<file path="config.mk">
export PLATFORM = asap7
export DESIGN_NAME = edge_event_arbiter_flat
export DESIGN_NICKNAME = d
export VERILOG_FILES = /design/src/rtl/edge_event_arbiter_if.sv /design/src/rtl/edge_event_arbiter.sv /design/src/flat_wrapper.sv
export SDC_FILE = /design/constraint.sdc
export NUM_CORES = 1
export LEC_CHECK = 0
export BUFFER_PORTS_ARGS = -buffer_cell BUFx2_ASAP7_75t_R
export CAP_MARGIN = 25
export CORE_MARGIN = 3
export CORE_UTILIZATION = 35
export CORNER = BC
export CTS_CLUSTER_SIZE = 40
export DETAILED_ROUTE_END_ITERATION = 16
export PLACE_DENSITY = 0.65
export SLEW_MARGIN = 10
export SYNTH_ARGS = -nofsm -noshare
export SYNTH_HDL_FRONTEND = slang
export SYNTH_SLANG_ARGS = --single-unit
</file>
<file path="constraint.sdc">
# times in ps, capacitances in fF
create_clock -name clk -period 500 [get_ports clk]
set_clock_uncertainty 20 [all_clocks]
set_input_delay 50 -clock clk [delete_from_list [all_inputs] [get_ports clk]]
set_output_delay 50 -clock clk [all_outputs]
set_load 1 [all_outputs]
</file>
<file path="src/rtl/edge_event_arbiter_if.sv">
// Event port between the arbiter and its single downstream consumer.
// The master presents evt_ch/evt_rise under evt_valid; the slave accepts with evt_ready.
interface edge_event_arbiter_if #(
  parameter int unsigned CH_W = 2
);
  logic            evt_valid;
  logic            evt_ready;
  logic [CH_W-1:0] evt_ch;
  logic            evt_rise;

  modport master (output evt_valid, output evt_ch, output evt_rise, input evt_ready);
  modport slave  (input evt_valid, input evt_ch, input evt_rise, output evt_ready);
endinterface

</file>
<file path="src/rtl/edge_event_arbiter.sv">
// Multi-channel edge detector with one pending slot per channel.
// Pending events are shared onto a single valid/ready port by round-robin arbitration.
module edge_event_arbiter #(
  parameter int unsigned NUM_CH = 4,
  parameter int unsigned CH_W   = 2,
  parameter int unsigned DROP_W = 8
) (
  input  logic                  clk,
  input  logic                  reset,
  input  logic                  en,
  input  logic [NUM_CH-1:0]     data_in,
  input  logic [NUM_CH-1:0]     rise_en,
  input  logic [NUM_CH-1:0]     fall_en,
  edge_event_arbiter_if.master  evt,
  output logic [NUM_CH-1:0]     overflow,
  output logic [DROP_W-1:0]     drop_cnt,
  input  logic                  clr_ovf
);

  typedef enum logic {ST_EMPTY, ST_FULL} state_t;

  state_t              state_q, state_d;
  logic [NUM_CH-1:0]   prev_q;
  logic [NUM_CH-1:0]   pend_q, pend_d;
  logic [NUM_CH-1:0]   pol_q, pol_d;
  logic [NUM_CH-1:0]   ovf_q, ovf_d;
  logic [CH_W-1:0]     ch_q, ch_d;
  logic [CH_W-1:0]     ptr_q, ptr_d;
  logic                rise_out_q, rise_out_d;
  logic [DROP_W-1:0]   cnt_q, cnt_d;

  logic [NUM_CH-1:0]   rise_det, fall_det, hit, drop, consumed, capture;
  logic                handshake;
  logic [CH_W-1:0]     ch_inc, scan_base, grant_ch;
  logic                grant_found;

  assign rise_det  = data_in & ~prev_q & rise_en;
  assign fall_det  = ~data_in & prev_q & fall_en;
  assign hit       = {NUM_CH{en}} & (rise_det | fall_det);

  assign handshake = (state_q == ST_FULL) && evt.evt_ready;
  assign ch_inc    = (ch_q == CH_W'(NUM_CH - 1)) ? '0 : ch_q + CH_W'(1);
  // On a handshake the scan already starts from the pointer value being written.
  assign scan_base = handshake ? ch_inc : ptr_q;

  always_comb begin
    logic [CH_W:0] idx;
    grant_found = 1'b0;
    grant_ch    = '0;
    idx         = '0;
    for (int unsigned k = 0; k < NUM_CH; k++) begin
      idx = {1'b0, scan_base} + (CH_W+1)'(k);
      if (idx >= (CH_W+1)'(NUM_CH)) idx = idx - (CH_W+1)'(NUM_CH);
      if (!grant_found && pend_q[idx[CH_W-1:0]]) begin
        grant_found = 1'b1;
        grant_ch    = idx[CH_W-1:0];
      end
    end
  end

  always_comb begin
    state_d    = state_q;
    ch_d       = ch_q;
    rise_out_d = rise_out_q;
    ptr_d      = ptr_q;
    consumed   = '0;
    if (handshake) begin
      ptr_d   = ch_inc;
      state_d = ST_EMPTY;
    end
    if (((state_q == ST_EMPTY) || handshake) && grant_found) begin
      state_d            = ST_FULL;
      ch_d               = grant_ch;
      rise_out_d         = pol_q[grant_ch];
      consumed[grant_ch] = 1'b1;
    end
  end

  // A slot being granted this cycle is free to take a new event; otherwise the oldest wins.
  assign capture = hit & (~pend_q | consumed);
  assign drop    = hit & pend_q & ~consumed;
  assign pend_d  = (pend_q & ~consumed) | hit;
  assign pol_d   = (capture & rise_det) | (~capture & pol_q);

  always_comb begin
    ovf_d = ovf_q | drop;
    cnt_d = cnt_q;
    if ((|drop) && (cnt_q != '1)) cnt_d = cnt_q + DROP_W'(1);
    if (clr_ovf) begin
      ovf_d = '0;
      cnt_d = '0;
    end
  end

  always_ff @(posedge clk or negedge reset) begin
    if (!reset) begin
      state_q    <= ST_EMPTY;
      prev_q     <= '0;
      pend_q     <= '0;
      pol_q      <= '0;
      ovf_q      <= '0;
      ch_q       <= '0;
      ptr_q      <= '0;
      rise_out_q <= 1'b0;
      cnt_q      <= '0;
    end else begin
      state_q    <= state_d;
      prev_q     <= data_in;
      pend_q     <= pend_d;
      pol_q      <= pol_d;
      ovf_q      <= ovf_d;
      ch_q       <= ch_d;
      ptr_q      <= ptr_d;
      rise_out_q <= rise_out_d;
      cnt_q      <= cnt_d;
    end
  end

  assign evt.evt_valid = (state_q == ST_FULL);
  assign evt.evt_ch    = ch_q;
  assign evt.evt_rise  = rise_out_q;
  assign overflow      = ovf_q;
  assign drop_cnt      = cnt_q;

endmodule
</file>
<file path="src/flat_wrapper.sv">
// flat-port wrapper written by rule: the top's interface ports become plain ports
module edge_event_arbiter_flat 
#(
  parameter int unsigned NUM_CH = 4,
  parameter int unsigned CH_W   = 2,
  parameter int unsigned DROP_W = 8
)
  (clk, reset, en, data_in, rise_en, fall_en, overflow, drop_cnt, clr_ovf, evt_evt_valid, evt_evt_ch, evt_evt_rise, evt_evt_ready);
  edge_event_arbiter_if #(.CH_W(CH_W)) evt_i ();
  input  logic clk;
  input  logic reset;
  input  logic en;
  input  logic [NUM_CH-1:0] data_in;
  input  logic [NUM_CH-1:0] rise_en;
  input  logic [NUM_CH-1:0] fall_en;
  output logic [NUM_CH-1:0] overflow;
  output logic [DROP_W-1:0] drop_cnt;
  input  logic clr_ovf;
  output wire logic [$bits(evt_i.evt_valid)-1:0] evt_evt_valid;
  output wire logic [$bits(evt_i.evt_ch)-1:0] evt_evt_ch;
  output wire logic [$bits(evt_i.evt_rise)-1:0] evt_evt_rise;
  input wire logic [$bits(evt_i.evt_ready)-1:0] evt_evt_ready;
  assign evt_evt_valid = evt_i.evt_valid;
  assign evt_evt_ch = evt_i.evt_ch;
  assign evt_evt_rise = evt_i.evt_rise;
  assign evt_i.evt_ready = evt_evt_ready;
  edge_event_arbiter #(.NUM_CH(NUM_CH), .CH_W(CH_W), .DROP_W(DROP_W)) u_core (.clk(clk), .reset(reset), .en(en), .data_in(data_in), .rise_en(rise_en), .fall_en(fall_en), .evt(evt_i), .overflow(overflow), .drop_cnt(drop_cnt), .clr_ovf(clr_ovf));
endmodule
</file>
### Yosys cells after proc, flatten, opt, wreduce, memory -nomap -nowiden

Cells that the tools add are included.
W data, S select, Z words.

| storage, ports and cells | value |
|---|---|
| memory bits (read-only) | 0 |
| word-level logic and storage cells | 98 |
| memories kept | 0 |
| latch bits | 0 |
| input port bits | 17 |
| output and inout port bits | 16 |
| flip-flop bits (word level) | 30 |
| memory bits (writable) | 0 |

| operators by class | value |
|---|---|
| magnitude comparators | 10 |
| $add $sub $neg | 9 |
| divide/modulo/power cells | 0 |
| shift operators | 0 |
| equality and inequality tests | 2 |
| reductions and logical operators | 14 |
| multipliers | 0 |
| multiplexer cells | 32 |
| bitwise gates (word level) | 22 |

Operator list:

| kind | number |
|---|---|
| $and A4 B4 Y4 | 11 |
| $mux W2 | 10 |
| $not A4 Y4 | 5 |
| $or A4 B4 Y4 | 5 |
| $mux W8 | 2 |
| $lt A2 B3 Y1 const B | 5 |
| $mux W1 | 12 |
| $bmux W1 S2 | 5 |
| $ge A3 B3 Y1 const B | 3 |
| $add A8 B1 Y8 const B | 1 |
| $mux W4 | 2 |
| $ne A8 B8 Y1 const B | 1 |
| $sub A2 B1 Y2 const B | 4 |
| $logic_and A1 B1 Y1 | 7 |
| $add A2 B2 Y3 const B | 2 |
| $reduce_bool A2 Y1 | 2 |
| $reduce_or A4 Y1 | 1 |
| $add A2 B1 Y3 const B | 1 |
| $ge A2 B3 Y1 const B | 1 |
| $logic_not A1 Y1 | 3 |
| $add A2 B1 Y2 const B | 1 |
| $demux W1 S2 | 1 |
| $eq A2 B2 Y1 const B | 1 |
| $ge A2 B1 Y1 const B | 1 |
| 2 further kinds | 2 |

### Longest topological paths before layout

Gate-level depths: netlist (run 1).

| logic depth | value |
|---|---|
| depth in word-level cells | 28 |
| depth in mapped cells | 11 |
| depth with buffers taken out | 8 |

### Worst setup path after synthesis (run 1)

Ideal clock, no wire load.

| timing | value |
|---|---|
| path kind | reg-to-reg |
| start | register u_core.ch_q[0], in the netlist u_core.evt.evt_ch[0] |
| end | register u_core.cnt_q[3], in the netlist u_core.drop_cnt[3] |
| setup time | 15.3 ps |
| stages on the path, launching flop included | 11 |
| data arrival time | 253.7 ps |
| buffers on the path | 2 |
| clock period less this slack | 289.0 ps |
| required time | 464.7 ps |
| slack | 211.0 ps |
| path through | DFFASRHQNx1 > XOR2x1 > OR4x1 > AND5x1 > OR4x1 > BUFx6f > AO31x2 > AND4x2 > BUFx6f > OR3x1 > AOI21x1 |

| between the ends | value |
|---|---|
| longest elaborated chain between the ends | 27 |
| elaborated cells on any way between the ends | 53 |
| those cells by class | 8 x add/sub; 6 x order compare; 1 x eq/ne; 25 x mux; 2 x bitwise; 11 x reduce/logical |

Ends and longest elaborated chain:

| item | RTL line | source |
|---|---|---|
| start: declaration | edge_event_arbiter.sv:27 | `logic [CH_W-1:0] ch_q, ch_d;` |
| start signal: assignment | edge_event_arbiter.sv:112 | `ch_q <= ch_d;` |
| $add A2 B1 Y2 or $eq A2 B2 Y1 (tied branches) | edge_event_arbiter.sv:42 | `assign ch_inc = (ch_q == CH_W'(NUM_CH - 1)) ? '0 : ch_q + CH_W'(1);` |
| $mux W2 * | edge_event_arbiter.sv:42 |  |
| $mux W2 * | edge_event_arbiter.sv:44 | `assign scan_base = handshake ? ch_inc : ptr_q;` |
| parallel branches: the longest is 18 deep, another holds $add A2 B1 Y3 | -- |  |
| $mux W4 * | edge_event_arbiter.sv:71 | `if (((state_q == ST_EMPTY) \|\| handshake) && grant_found) begin` |
| $not A4 Y4 * | edge_event_arbiter.sv:81 | `assign drop = hit & pend_q & ~consumed;` |
| $and A4 B4 Y4 * | edge_event_arbiter.sv:81 |  |
| $reduce_or A4 Y1 * | edge_event_arbiter.sv:88 | `if ((\|drop) && (cnt_q != '1)) cnt_d = cnt_q + DROP_W'(1);` |
| $logic_and A1 B1 Y1 * | edge_event_arbiter.sv:88 |  |
| $reduce_bool A2 Y1 (no line) * | -- |  |
| end signal: assignment | edge_event_arbiter.sv:115 | `cnt_q <= cnt_d;` |
| end: declaration | edge_event_arbiter.sv:30 | `logic [DROP_W-1:0] cnt_q, cnt_d;` |

Every way passes the cells marked *. The select of a mux whose other input is x is not followed.
A chain may end at the register's enable or synchronous reset.

### Worst setup path in the final report (run 1)

| timing | value |
|---|---|
| start | register u_core.state_q, in the netlist u_core.evt.evt_valid |
| end | register u_core.cnt_q[2], in the netlist u_core.drop_cnt[2] |

| between the ends | value |
|---|---|
| longest elaborated chain between the ends | 26 |
| elaborated cells on any way between the ends | 53 |
| those cells by class | 7 x add/sub; 6 x order compare; 24 x mux; 3 x bitwise; 13 x reduce/logical |

Ends and longest elaborated chain:

| item | RTL line | source |
|---|---|---|
| start: declaration | edge_event_arbiter.sv:22 | `state_t state_q, state_d;` |
| start signal: assignment | edge_event_arbiter.sv:107 | `state_q <= state_d;` |
| parallel branches: the longest is 20 deep, another holds $add A2 B1 Y3 | -- |  |
| $mux W4 * | edge_event_arbiter.sv:71 |  |
| $not A4 Y4 * | edge_event_arbiter.sv:81 |  |
| $and A4 B4 Y4 * | edge_event_arbiter.sv:81 |  |
| $reduce_or A4 Y1 * | edge_event_arbiter.sv:88 |  |
| $logic_and A1 B1 Y1 * | edge_event_arbiter.sv:88 |  |
| $reduce_bool A2 Y1 (no line) * | -- |  |

Marks and branches as above.

==> results_dict.tcl, run 1 <==
set metrics [dict create \
    cp.arrival_ps 336 \
    pwr-share-comb_pct 54.2 \
    via_count 2061 \
    grt_max_degree 31 \
    p_leak_nw 16.6 \
    min_period_ps 333 \
    period_share_pct 66.5 \
    first_global_vias 1922 \
    switching_power_mw 0.183 \
    synth_comb_area_leader "simple AND/OR/NAND/NOR gates" \
    numCtsBuffers 5 \
    pin_count 33 \
    endpoint "u_core.drop_cnt[2]" \
    row_count 32 \
    synthCells 209 \
    required_ps 503 \
    crit_slowest_cell "DFFASRHQNx1" \
    path_cells "INVx11 -> AO211x2 -> AND5x1 -> OR4x1 -> AO31x2 -> AND4x2 -> OR3x2 -> AND3x1" \
    drt-initial-drc-count 90 \
    clkPwrFrac_pct 11.9 \
    reg2reg_slack_ps 167 \
    cp_slowest_stage_delay_ps 83 \
    place_area_um2 32.7 \
    synth_xor_area_share_pct 1.18 \
    seq_power_share_pct 33.9 \
    yosysSeqAreaShare_pct 40.2 \
    final_common_cell "BUFx2" \
    routed_wirelength_um 563 \
    path_delay_family "simple AND/OR/NAND/NOR gates" \
    seq_area_um2 11.4 \
    slew_headroom_pct 69.1 \
    max_clock_freq_mhz 3010 \
    cts.sinks 30 \
    final_max_slew_viol_count 0 \
    setup_tns_ps 0 \
    powerDensity_nw_per_um2 12600 \
    setup-violations-final 0 \
    finalNonFillerCells 338 \
    route.m3.wl_um 255 \
    cts_setup_buffers 0 \
    clock_latency_ps 37 \
    cp-startpoint "u_core.evt.evt_valid" \
    htreeDepth 2 \
    m2_length_um 214 \
    portBuffers 32 \
    fill_cells 435 \
    cp.depth 8 \
    synth.avg_cell_area_um2 0.135 \
    cts.path.max_buffers 2 \
    syn_to_final_growth_pct 18.5 \
    hold_viol_final 0 \
    swShare_pct 43.3 \
    routabilityCongestion 0.542 \
    chipHeight_um 15.0 \
    antenna_left 0 \
    rsz0062_at_grt "false" \
    synth_seq_cells 30 \
    critPathMaxFanout 15 \
    crit_type "reg -> reg" \
    drive_above_1_share_pct 30.7 \
    track_usage_pct 3.14 \
    dieArea_um2 225 \
    grt-ovfl-total 0 \
    final_cell_area_um2 33.5 \
    ys_warn_count 1 \
    status "finished, final reports clean" \
    most-common-layout-cells "BUFx2, INVx1, DFFASRHQNx1, TIEHIx1, AND3x1" \
    synth_compound_area_share_pct 21.2 \
    synth.distinct_cells 34 \
    hp-class "in -> reg" \
    tightest_slew_ps 98.9 \
    diodes 0 \
    via_per_inst 6.10 \
    top_layer_used "M5" \
    cts-resized-gates 0 \
    worst-path-buf-inv 1 \
    grt_pass1_wl_um 939 \
    dr_wl_m4_um 63 \
    synth_area_um2 28.3 \
    dp_hpwl_um 460 \
    drc 0 \
    p_int_mw 0.240 \
    final_core_util_pct 43.3 \
    dp.cells 326 \
    dieWidth_um 15.0 \
    initial_utilization_pct 36.6 \
    r2r-start "u_core.evt.evt_valid" \
    cap_violations 0 \
    path_clk_slew_ps 22 \
    start_kind "flop" \
    synthSimpleGateAreaFrac_pct 27.1 \
    fp.coreArea_um2 77.4 \
    wl_per_cell_um 1.67 \
    multi_input_area_um2 14.0 \
    drt_pass1_iterations 3 \
    peakVddDrop_mv 2.48 \
    worstRegToRegCells 8 \
    nets 290 \
    root_buffer "BUFx2" \
    r2r_end "u_core.drop_cnt[2]" \
    crit_path_end_kind "flop" \
    yosys.area_share.adder_pct 0 \
    cts_tree "done" \
]
how the worst min path moves through the flow:
stage	start	endpoint	slack, ps	cells after the start
2_1_floorplan	reset	u_core.drop_cnt[0]	13	0
3_3_place_gp	u_core.overflow[1]	u_core.overflow[1]	19	1
3_5_place_dp	u_core.overflow[1]	u_core.overflow[1]	19	1
4_1_cts	data_in[0]	u_core.prev_q[0]	2	2
5_1_grt	data_in[0]	u_core.prev_q[0]	0.2	2
6_report	data_in[1]	u_core.prev_q[1]	3	2
power groups by stage:
stage,clock [mW],sequential [mW],combinational (mW)
floorplan,0,0.132,0.223
global placement,0,0.146,0.228
detailed placement,0,0.146,0.228
CTS,0.0516,0.144,0.230
global route,0.0543,0.146,0.241
finish,0.0503,0.143,0.229
cells by family after synthesis:
kind of cell	Yosys count
buffers and inverters	44
other	1
AND/OR/NAND/NOR	83
XOR/XNOR	2
AO/OA/AOI/OAI	49
flip-flops	30
layer usage:
layer	global-route usage, %	vias up
M1	-	815
M2	6.79	1112
M3	5.50	107
M4	1.85	27
M5	1.32	0
M6	0	0
M7	0	-
layout make-up:
type | count | share of cell area [%]
Sequential cell | 30 | 33.9
Tie cell | 30 | 3.91
Multi-Input combinational cell | 134 | 41.8
Clock inverter | 1 | 0.217
Inverter | 36 | 5.26
Clock buffer | 7 | 1.52
Tap cell | 64 | 5.56
Timing Repair Buffer | 36 | 7.82
synthesized netlist by cell type:
library cell | instances | area (um^2)
AO21x2 | 1 | 0.102
OR4x1 | 11 | 1.12
INVx11 | 1 | 0.190
XOR2x1 | 1 | 0.175
INVx1 | 33 | 1.44
AND4x2 | 2 | 0.233
AO221x1 | 1 | 0.146
OA211x2 | 5 | 0.583
OA21x2 | 3 | 0.306
AND3x1 | 19 | 1.66
NOR2x1 | 5 | 0.437
AND4x1 | 2 | 0.204
OAI21x1 | 11 | 1.28
AOI221x1 | 1 | 0.204
OR5x1 | 2 | 0.233
AO211x2 | 1 | 0.233
OR3x2 | 2 | 0.204
BUFx6f | 2 | 0.292
INVx2 | 1 | 0.0583
BUFx2 | 4 | 0.292
TIEHIx1 | 1 | 0.0437
AOI21x1 | 9 | 1.05
BUFx12f | 2 | 0.525
AO32x1 | 1 | 0.117
DFFASRHQNx1 | 30 | 11.4
XNOR2x2 | 1 | 0.160
NAND2x1 | 13 | 1.14
OR2x2 | 9 | 0.787
OR3x1 | 6 | 0.525
AO31x2 | 4 | 0.933
INVx3 | 1 | 0.0729
AND2x2 | 9 | 0.787
AO21x1 | 12 | 1.05
AND5x1 | 3 | 0.350
worst reg2reg max path, stage delays in order (launching register included):
cell         delay (ps)
DFFASRHQNx1          83
INVx11               16
AO211x2              27
AND5x1               28
OR4x1                32
AO31x2               26
AND4x2               49
OR3x2                22
AND3x1               17
registers in the layout (all words and copies together) (netlist names):
| register | cells |
|---|---|
| u_core.drop_cnt | 8 |
| u_core.overflow | 4 |
| u_core.pend_q | 4 |
| u_core.pol_q | 4 |
| u_core.prev_q | 4 |
| u_core.evt.evt_ch | 2 |
| u_core.ptr_q | 2 |
| u_core.evt.evt_rise | 1 |
| u_core.evt.evt_valid | 1 |
through the flow:
step / hold WS, ps / power, mW / setup slack, ps
after global routing: 0.191 / 0.442 / 161
after CTS: 1.57 / 0.425 / 170
final: 3.26 / 0.422 / 167
after detailed placement: 19.5 / 0.375 / 174
after floorplan: 13.1 / 0.355 / 211
after global placement: 19.5 / 0.374 / 176
repair_timing:
action | CTS | global route
endpoints found under the setup margin | 0 | 0
hold buffers | 4 | 0
hold endpoints to repair | 4 | 0
No activity file was read; power rests on OpenSTA's default activity.
==> inputs of run 2 (changes only) <==
--- a/config.mk
+++ b/config.mk
@@ -5,6 +5,7 @@
 export SDC_FILE = /design/constraint.sdc
 export NUM_CORES = 1
 export LEC_CHECK = 0
+export ABC_AREA = 1
 export BUFFER_PORTS_ARGS = -buffer_cell BUFx2_ASAP7_75t_R
 export CAP_MARGIN = 25
 export CORE_MARGIN = 3
@@ -12,7 +13,7 @@
 export CORNER = BC
 export CTS_CLUSTER_SIZE = 40
 export DETAILED_ROUTE_END_ITERATION = 16
-export PLACE_DENSITY = 0.65
+export PLACE_DENSITY = 0.66
 export SLEW_MARGIN = 10
 export SYNTH_ARGS = -nofsm -noshare
 export SYNTH_HDL_FRONTEND = slang
==> constraint.sdc (replaced) <==
# times in ps, capacitances in fF
create_clock -name clk -period 290 [get_ports clk]
set_clock_uncertainty 20 [all_clocks]
set_input_delay 29 -clock clk [delete_from_list [all_inputs] [get_ports clk]]
set_output_delay 29 -clock clk [all_outputs]
set_load 1 [all_outputs]
==> run 2 against run 1 <==
The flow now finishes with violations (setup timing); setup slack worse by 220 ps; die area grew 11%; critical path depth up 6; synthesized area grew 18%; flip-flop and latch count stayed put; synthesized cell count up 26%; sequential share of layout area shrank 9.2 points; final area is 38% higher; register-to-register slack worse by 220 ps; fmax is 2.6% lower; hold slack worse by 3.0 ps; final cell count up 40%; critical path type unchanged; critical endpoint is now u_core.drop_cnt[6].
==> results_dict.tcl, run 2 <==
set metrics [dict create \
    crit_type "reg -> reg" \
    antenna_left 0 \
    root_buffer "BUFx2" \
    setup-violations-final 22 \
    initial_utilization_pct 36.4 \
    wl_per_cell_um 1.54 \
    final_max_slew_viol_count 0 \
    synth.area.top_cells "DFFASRHQNx1, AOI21x1, OAI21x1" \
    synth_top_cell_area_share_pct 34.0 \
    rsz0062_at_grt "true" \
    drc 0 \
    period_share_pct 118 \
    max_clock_freq_mhz 2930 \
    hold_viol_final 0 \
    dp_slack_ps -49.0 \
    chipHeight_um 15.8 \
    start_kind "flop" \
    numCtsBuffers 5 \
    dp.cells 434 \
    dieArea_um2 249 \
    grt_pass1_wl_um 1180 \
    min_period_ps 341 \
    synth_ff_type "DFFASRHQNx1" \
    slew_headroom_pct 74.7 \
    ys_top_cells_by_count "INVx1, AOI21x1, DFFASRHQNx1" \
    syn_to_final_growth_pct 37.9 \
    synth.distinct_cells 27 \
    first_global_vias 2473 \
    violations "setup timing" \
    synth_area_um2 33.5 \
    most-common-layout-cells "BUFx2, INVx1, BUFx3" \
    tightest_slew_ps 80.8 \
    synthArstFlopShare_pct 100 \
    yosysTopAreaCell "DFFASRHQNx1" \
    portBuffers 32 \
    required_ps 294 \
    via_count 2569 \
    dp_hpwl_um 593 \
    drive_above_1_share_pct 41.0 \
    synth_seq_cells 30 \
    grt-ovfl-total 0 \
    cap_violations 0 \
    row_count 35 \
    cts.sinks 30 \
    synth.most_common_cell "INVx1" \
    htreeDepth 2 \
    cts_tree "done" \
    pin_count 33 \
    nets 418 \
    final_common_cell "BUFx2" \
    path_clk_slew_ps 21 \
    layout_setup_ws_ps -51.3 \
    fp.coreArea_um2 91.9 \
    finalNonFillerCells 472 \
    clock_latency_ps 37 \
    critPathMaxFanout 6 \
    drt_pass1_iterations 2 \
    track_usage_pct 3.63 \
    routabilityCongestion 0.585 \
    cp.arrival_ps 345 \
    largest_reg_flops 8 \
    cts.path.max_buffers 2 \
    drt-initial-drc-count 24 \
    ys_warn_count 1 \
    synthCells 264 \
    via_per_inst 5.44 \
    crit_path_end_kind "flop" \
    synth.avg_cell_area_um2 0.127 \
    routed_wirelength_um 728 \
    diodes 0 \
    grt_max_degree 26 \
    yosysSeqAreaShare_pct 34.0 \
    status "complete, but fails checks" \
    dieWidth_um 15.8 \
    hp-class "in -> async" \
]
==> run 2: worst paths after layout <==
| path | start | to | slack [ps] | cells past startpoint |
|---|---|---|---|---|
| setup / recovery | u_core.evt.evt_ch[0] | u_core.drop_cnt[6] | -51 | 14 |
| hold / removal | reset | u_core.evt.evt_ch[0] | 0.2 | 4 |
| setup reg to reg | u_core.evt.evt_ch[0] | u_core.drop_cnt[6] | -51 | 14 |
| hold reg to reg | u_core.drop_cnt[7] | u_core.drop_cnt[7] | 21 | 1 |
| max in group asynchronous | reset | u_core.evt.evt_valid | 191 | 5 |
| min in group clk | data_in[3] | u_core.prev_q[3] | 6 | 4 |
==> run 2: logic make-up after synthesis <==
group / count (synthesis) / synth area share (%)
AOI/OAI and AO/OA: 77 / 25.3
xor gates and xnor gates: 7 / 3.36
buffers and inverters: 58 / 9.46
DFF: 30 / 34.0
other: 1 / 0.131
and+or+nand+nor: 91 / 27.8
==> run 2: layout make-up <==
type	instances	area (um^2)
fillers	500	45.7
multi-input cells	175	19.2
flip-flops and latches	30	11.4
repair buffers	104	8.88
inverters	55	2.76
well taps	70	2.04
tie cells	30	1.31
clock buffers	7	0.510
clock inverters	1	0.0729
==> run 2: what timing repair did <==
action	CTS	global route
hold buffers	23	0
hold endpoints to repair	47	0
resized for setup	7	3
setup buffers	6	3
setup endpoints to repair	22	23
pin swaps	22	11
==> run 2: metrics by stage <==
| stage | hold slack [ps] | setup TNS [ps] | cell area (um^2) | utilization, % |
|---|---|---|---|---|
| 2_1_floorplan | -7.90 | -534 | 34.8 | - |
| 3_3_place_gp | 11.9 | -631 | 42.7 | 46.4 |
| 3_5_place_dp | 12.1 | -700 | 42.7 | 46.4 |
| 4_1_cts | 0.457 | -680 | 45.7 | 49.8 |
| 5_1_grt | 0.515 | -945 | 46.1 | 50.2 |
| 6_report | 0.248 | -732 | 46.1 | 50.2 |
==> run 2: critical path, cell delays in order (launching register included) <==
cell         delay (ps)
DFFASRHQNx1          45
BUFx6f               16
XNOR2x2              25
OAI21x1              25
OAI21x1              18
NAND2x2              26
AOI21x1              23
NOR3x1               12
NOR2x1               21
NOR2x2               15
AOI21x1              13
NOR2x1               13
AOI21x1              23
BUFx3                21
OAI21x1               8
==> run 2: routing by layer <==
metal,vias up,wire (um),GRT usage (%)
M7,-,0,0
M6,0,0,0
M5,0,16,0.945
M4,21,76,1.70
M3,89,352,7.32
M2,1391,281,7.68
M1,1068,-,-
Power of run 2 is left out: the tool's default activity adds up to more than one toggle a clock period on the data nets, which glitch-free logic cannot reach.
==> inputs of run 3 (changes only) <==
--- a/config.mk
+++ b/config.mk
@@ -5,7 +5,6 @@
 export SDC_FILE = /design/constraint.sdc
 export NUM_CORES = 1
 export LEC_CHECK = 0
-export ABC_AREA = 1
 export BUFFER_PORTS_ARGS = -buffer_cell BUFx2_ASAP7_75t_R
 export CAP_MARGIN = 25
 export CORE_MARGIN = 3
@@ -13,7 +12,7 @@
 export CORNER = BC
 export CTS_CLUSTER_SIZE = 40
 export DETAILED_ROUTE_END_ITERATION = 16
-export PLACE_DENSITY = 0.66
+export PLACE_DENSITY = 0.67
 export SLEW_MARGIN = 10
 export SYNTH_ARGS = -nofsm -noshare
 export SYNTH_HDL_FRONTEND = slang
==> run 3 against run 2 <==
The flow still finishes with violations (setup timing); count of clock-buffer cells in the layout shrank 1; critical path depth shrank 4; sequential share of layout area grew 5.5 points; critical path type unchanged; final cell count shrank 19%; die area shrank 9.7%.
==> results_dict.tcl, run 3 (synthesis results as in run 1) <==
set metrics [dict create \
    dp_hpwl_um 485 \
    place_area_um2 34.3 \
    row_count 32 \
    wl_per_cell_um 1.65 \
    path_clk_slew_ps 24 \
    initial_utilization_pct 36.6 \
    peakVddDrop_mv 6.02 \
    cp_slowest_stage_delay_ps 56 \
    dieArea_um2 225 \
    routed_wirelength_um 629 \
    drt_pass1_iterations 3 \
    cts_tree "done" \
    antenna_left 0 \
    grt-ovfl-total 0 \
    largest_reg_flops 8 \
    power_mw 0.843 \
    crit_path_end_kind "flop" \
    cts.sinks 30 \
    p_leak_nw 20.7 \
    drive_above_1_share_pct 40.6 \
    finalNonFillerCells 382 \
    grt_pass1_wl_um 1020 \
    diodes 0 \
    path_cells "XOR2x1 -> OR3x2 -> AND5x1 -> OR4x1 -> AO31x2 -> AND4x2 -> BUFx6f -> BUFx6f -> OR3x1 -> AOI21x1" \
    drt-initial-drc-count 69 \
    routabilityCongestion 0.552 \
    slew_headroom_pct 68.3 \
    drc 0 \
    numCtsBuffers 5 \
    nets 334 \
    crit_slowest_cell "DFFASRHQNx1" \
    pin_count 33 \
    required_ps 294 \
    cts.path.max_buffers 2 \
    fp.coreArea_um2 77.4 \
    via_per_inst 5.83 \
    min_period_ps 296 \
    root_buffer "BUFx2" \
    setup-violations-final 7 \
    syn_to_final_growth_pct 33.2 \
    chipHeight_um 15.0 \
    cpMostUsedCell "BUFx6f" \
    via_count 2228 \
    track_usage_pct 3.44 \
    setup_tns_ps -18.5 \
    whs_ps 4.31 \
    dp_slack_ps -6.10 \
    hold_viol_final 0 \
    portBuffers 32 \
    final_cell_area_um2 37.7 \
    dp.cells 343 \
    grt_max_degree 31 \
    period_share_pct 102 \
    critPathMaxFanout 6 \
    crit_type "reg -> reg" \
    most-common-layout-cells "BUFx2, INVx1, DFFASRHQNx1, TIEHIx1, AND3x1" \
    violations "setup timing" \
    powerDensity_nw_per_um2 22400 \
    clock_latency_ps 38 \
    cap_violations 0 \
    cp.arrival_ps 300 \
    layout_setup_ws_ps -5.62 \
    rsz0062_at_grt "true" \
    dieWidth_um 15.0 \
    final_max_slew_viol_count 0 \
    tightest_slew_ps 101 \
    status "complete, but fails checks" \
    first_global_vias 2135 \
    max_clock_freq_mhz 3380 \
    final_common_cell "BUFx2" \
    start_kind "flop" \
    htreeDepth 2 \
    final_core_util_pct 48.7 \
    hp-class "in -> reg" \
]
-- run 3: changes by cell type in the layout (fill, tap and decap cells not counted), moves of 8 or more --
cell     previous run  this run
OR2x2               0         9
NOR2x1             24         5
NAND2x1            27        13
OR4x1               0        11
NOR2x2              8         0
INVx1              45        33
AOI21x1            30         9
OAI21x1            23        11
BUFx3              39        18
-- run 3: worst paths after layout --
kind	end	start	cells after the start	slack, ps
worst max-delay path	u_core.drop_cnt[3]	u_core.evt.evt_ch[0]	10	-6
worst min-delay path	u_core.pol_q[1]	rise_en[1]	4	4
worst max register to register	u_core.drop_cnt[3]	u_core.evt.evt_ch[0]	10	-6
worst min register to register	u_core.overflow[2]	u_core.overflow[2]	1	20
max in group asynchronous	u_core.ptr_q[1]	reset	3	219
min in group asynchronous	u_core.drop_cnt[7]	reset	3	7
-- run 3: critical path, delay by kind of cell (launching register included) --
| family | cells | cell delay (ps) |
|---|---|---|
| AND/OR/NAND/NOR | 5 | 122 |
| buffers and inverters | 2 | 28 |
| flip-flops | 1 | 56 |
| AO/OA/AOI/OAI | 2 | 28 |
| XOR/XNOR | 1 | 25 |
-- run 3: area by class of cell --
cell class / count / area, um^2
tap: 64 / 1.87
clock inverter: 2 / 0.160
timing repair buffer: 80 / 6.60
inverter: 36 / 1.76
sequential: 30 / 11.4
multi-input combinational: 134 / 14.2
clock buffer: 6 / 0.437
fill: 437 / 39.7
tie: 30 / 1.31
-- run 3: power breakdown --
part           switching [mW]  leakage [nW]  internal, mW
Sequential             0.0458          3.36         0.187
Clock                  0.0594         0.375        0.0317
Combinational           0.243          17.0         0.276
Total                   0.348          20.7         0.495
-- run 3: timing repair --
| item | in CTS | in global routing |
|---|---|---|
| pin swaps | 6 | 7 |
| setup endpoints to repair | 6 | 7 |
| resized for setup | 4 | 4 |
| hold endpoints to repair | 45 | 0 |
| setup buffers | 4 | 4 |
| hold buffers | 23 | 0 |
-- run 3: per-layer routing --
metal / GRT usage, % / wire length [um] / vias to the layer above
M2: 7.05 / 237 / 1212
M3: 6.69 / 303 / 91
M6: 0 / 0 / 0
M1: - / - / 902
M7: 0 / 0 / -
M4: 1.82 / 63 / 23
M5: 1.20 / 25 / 0
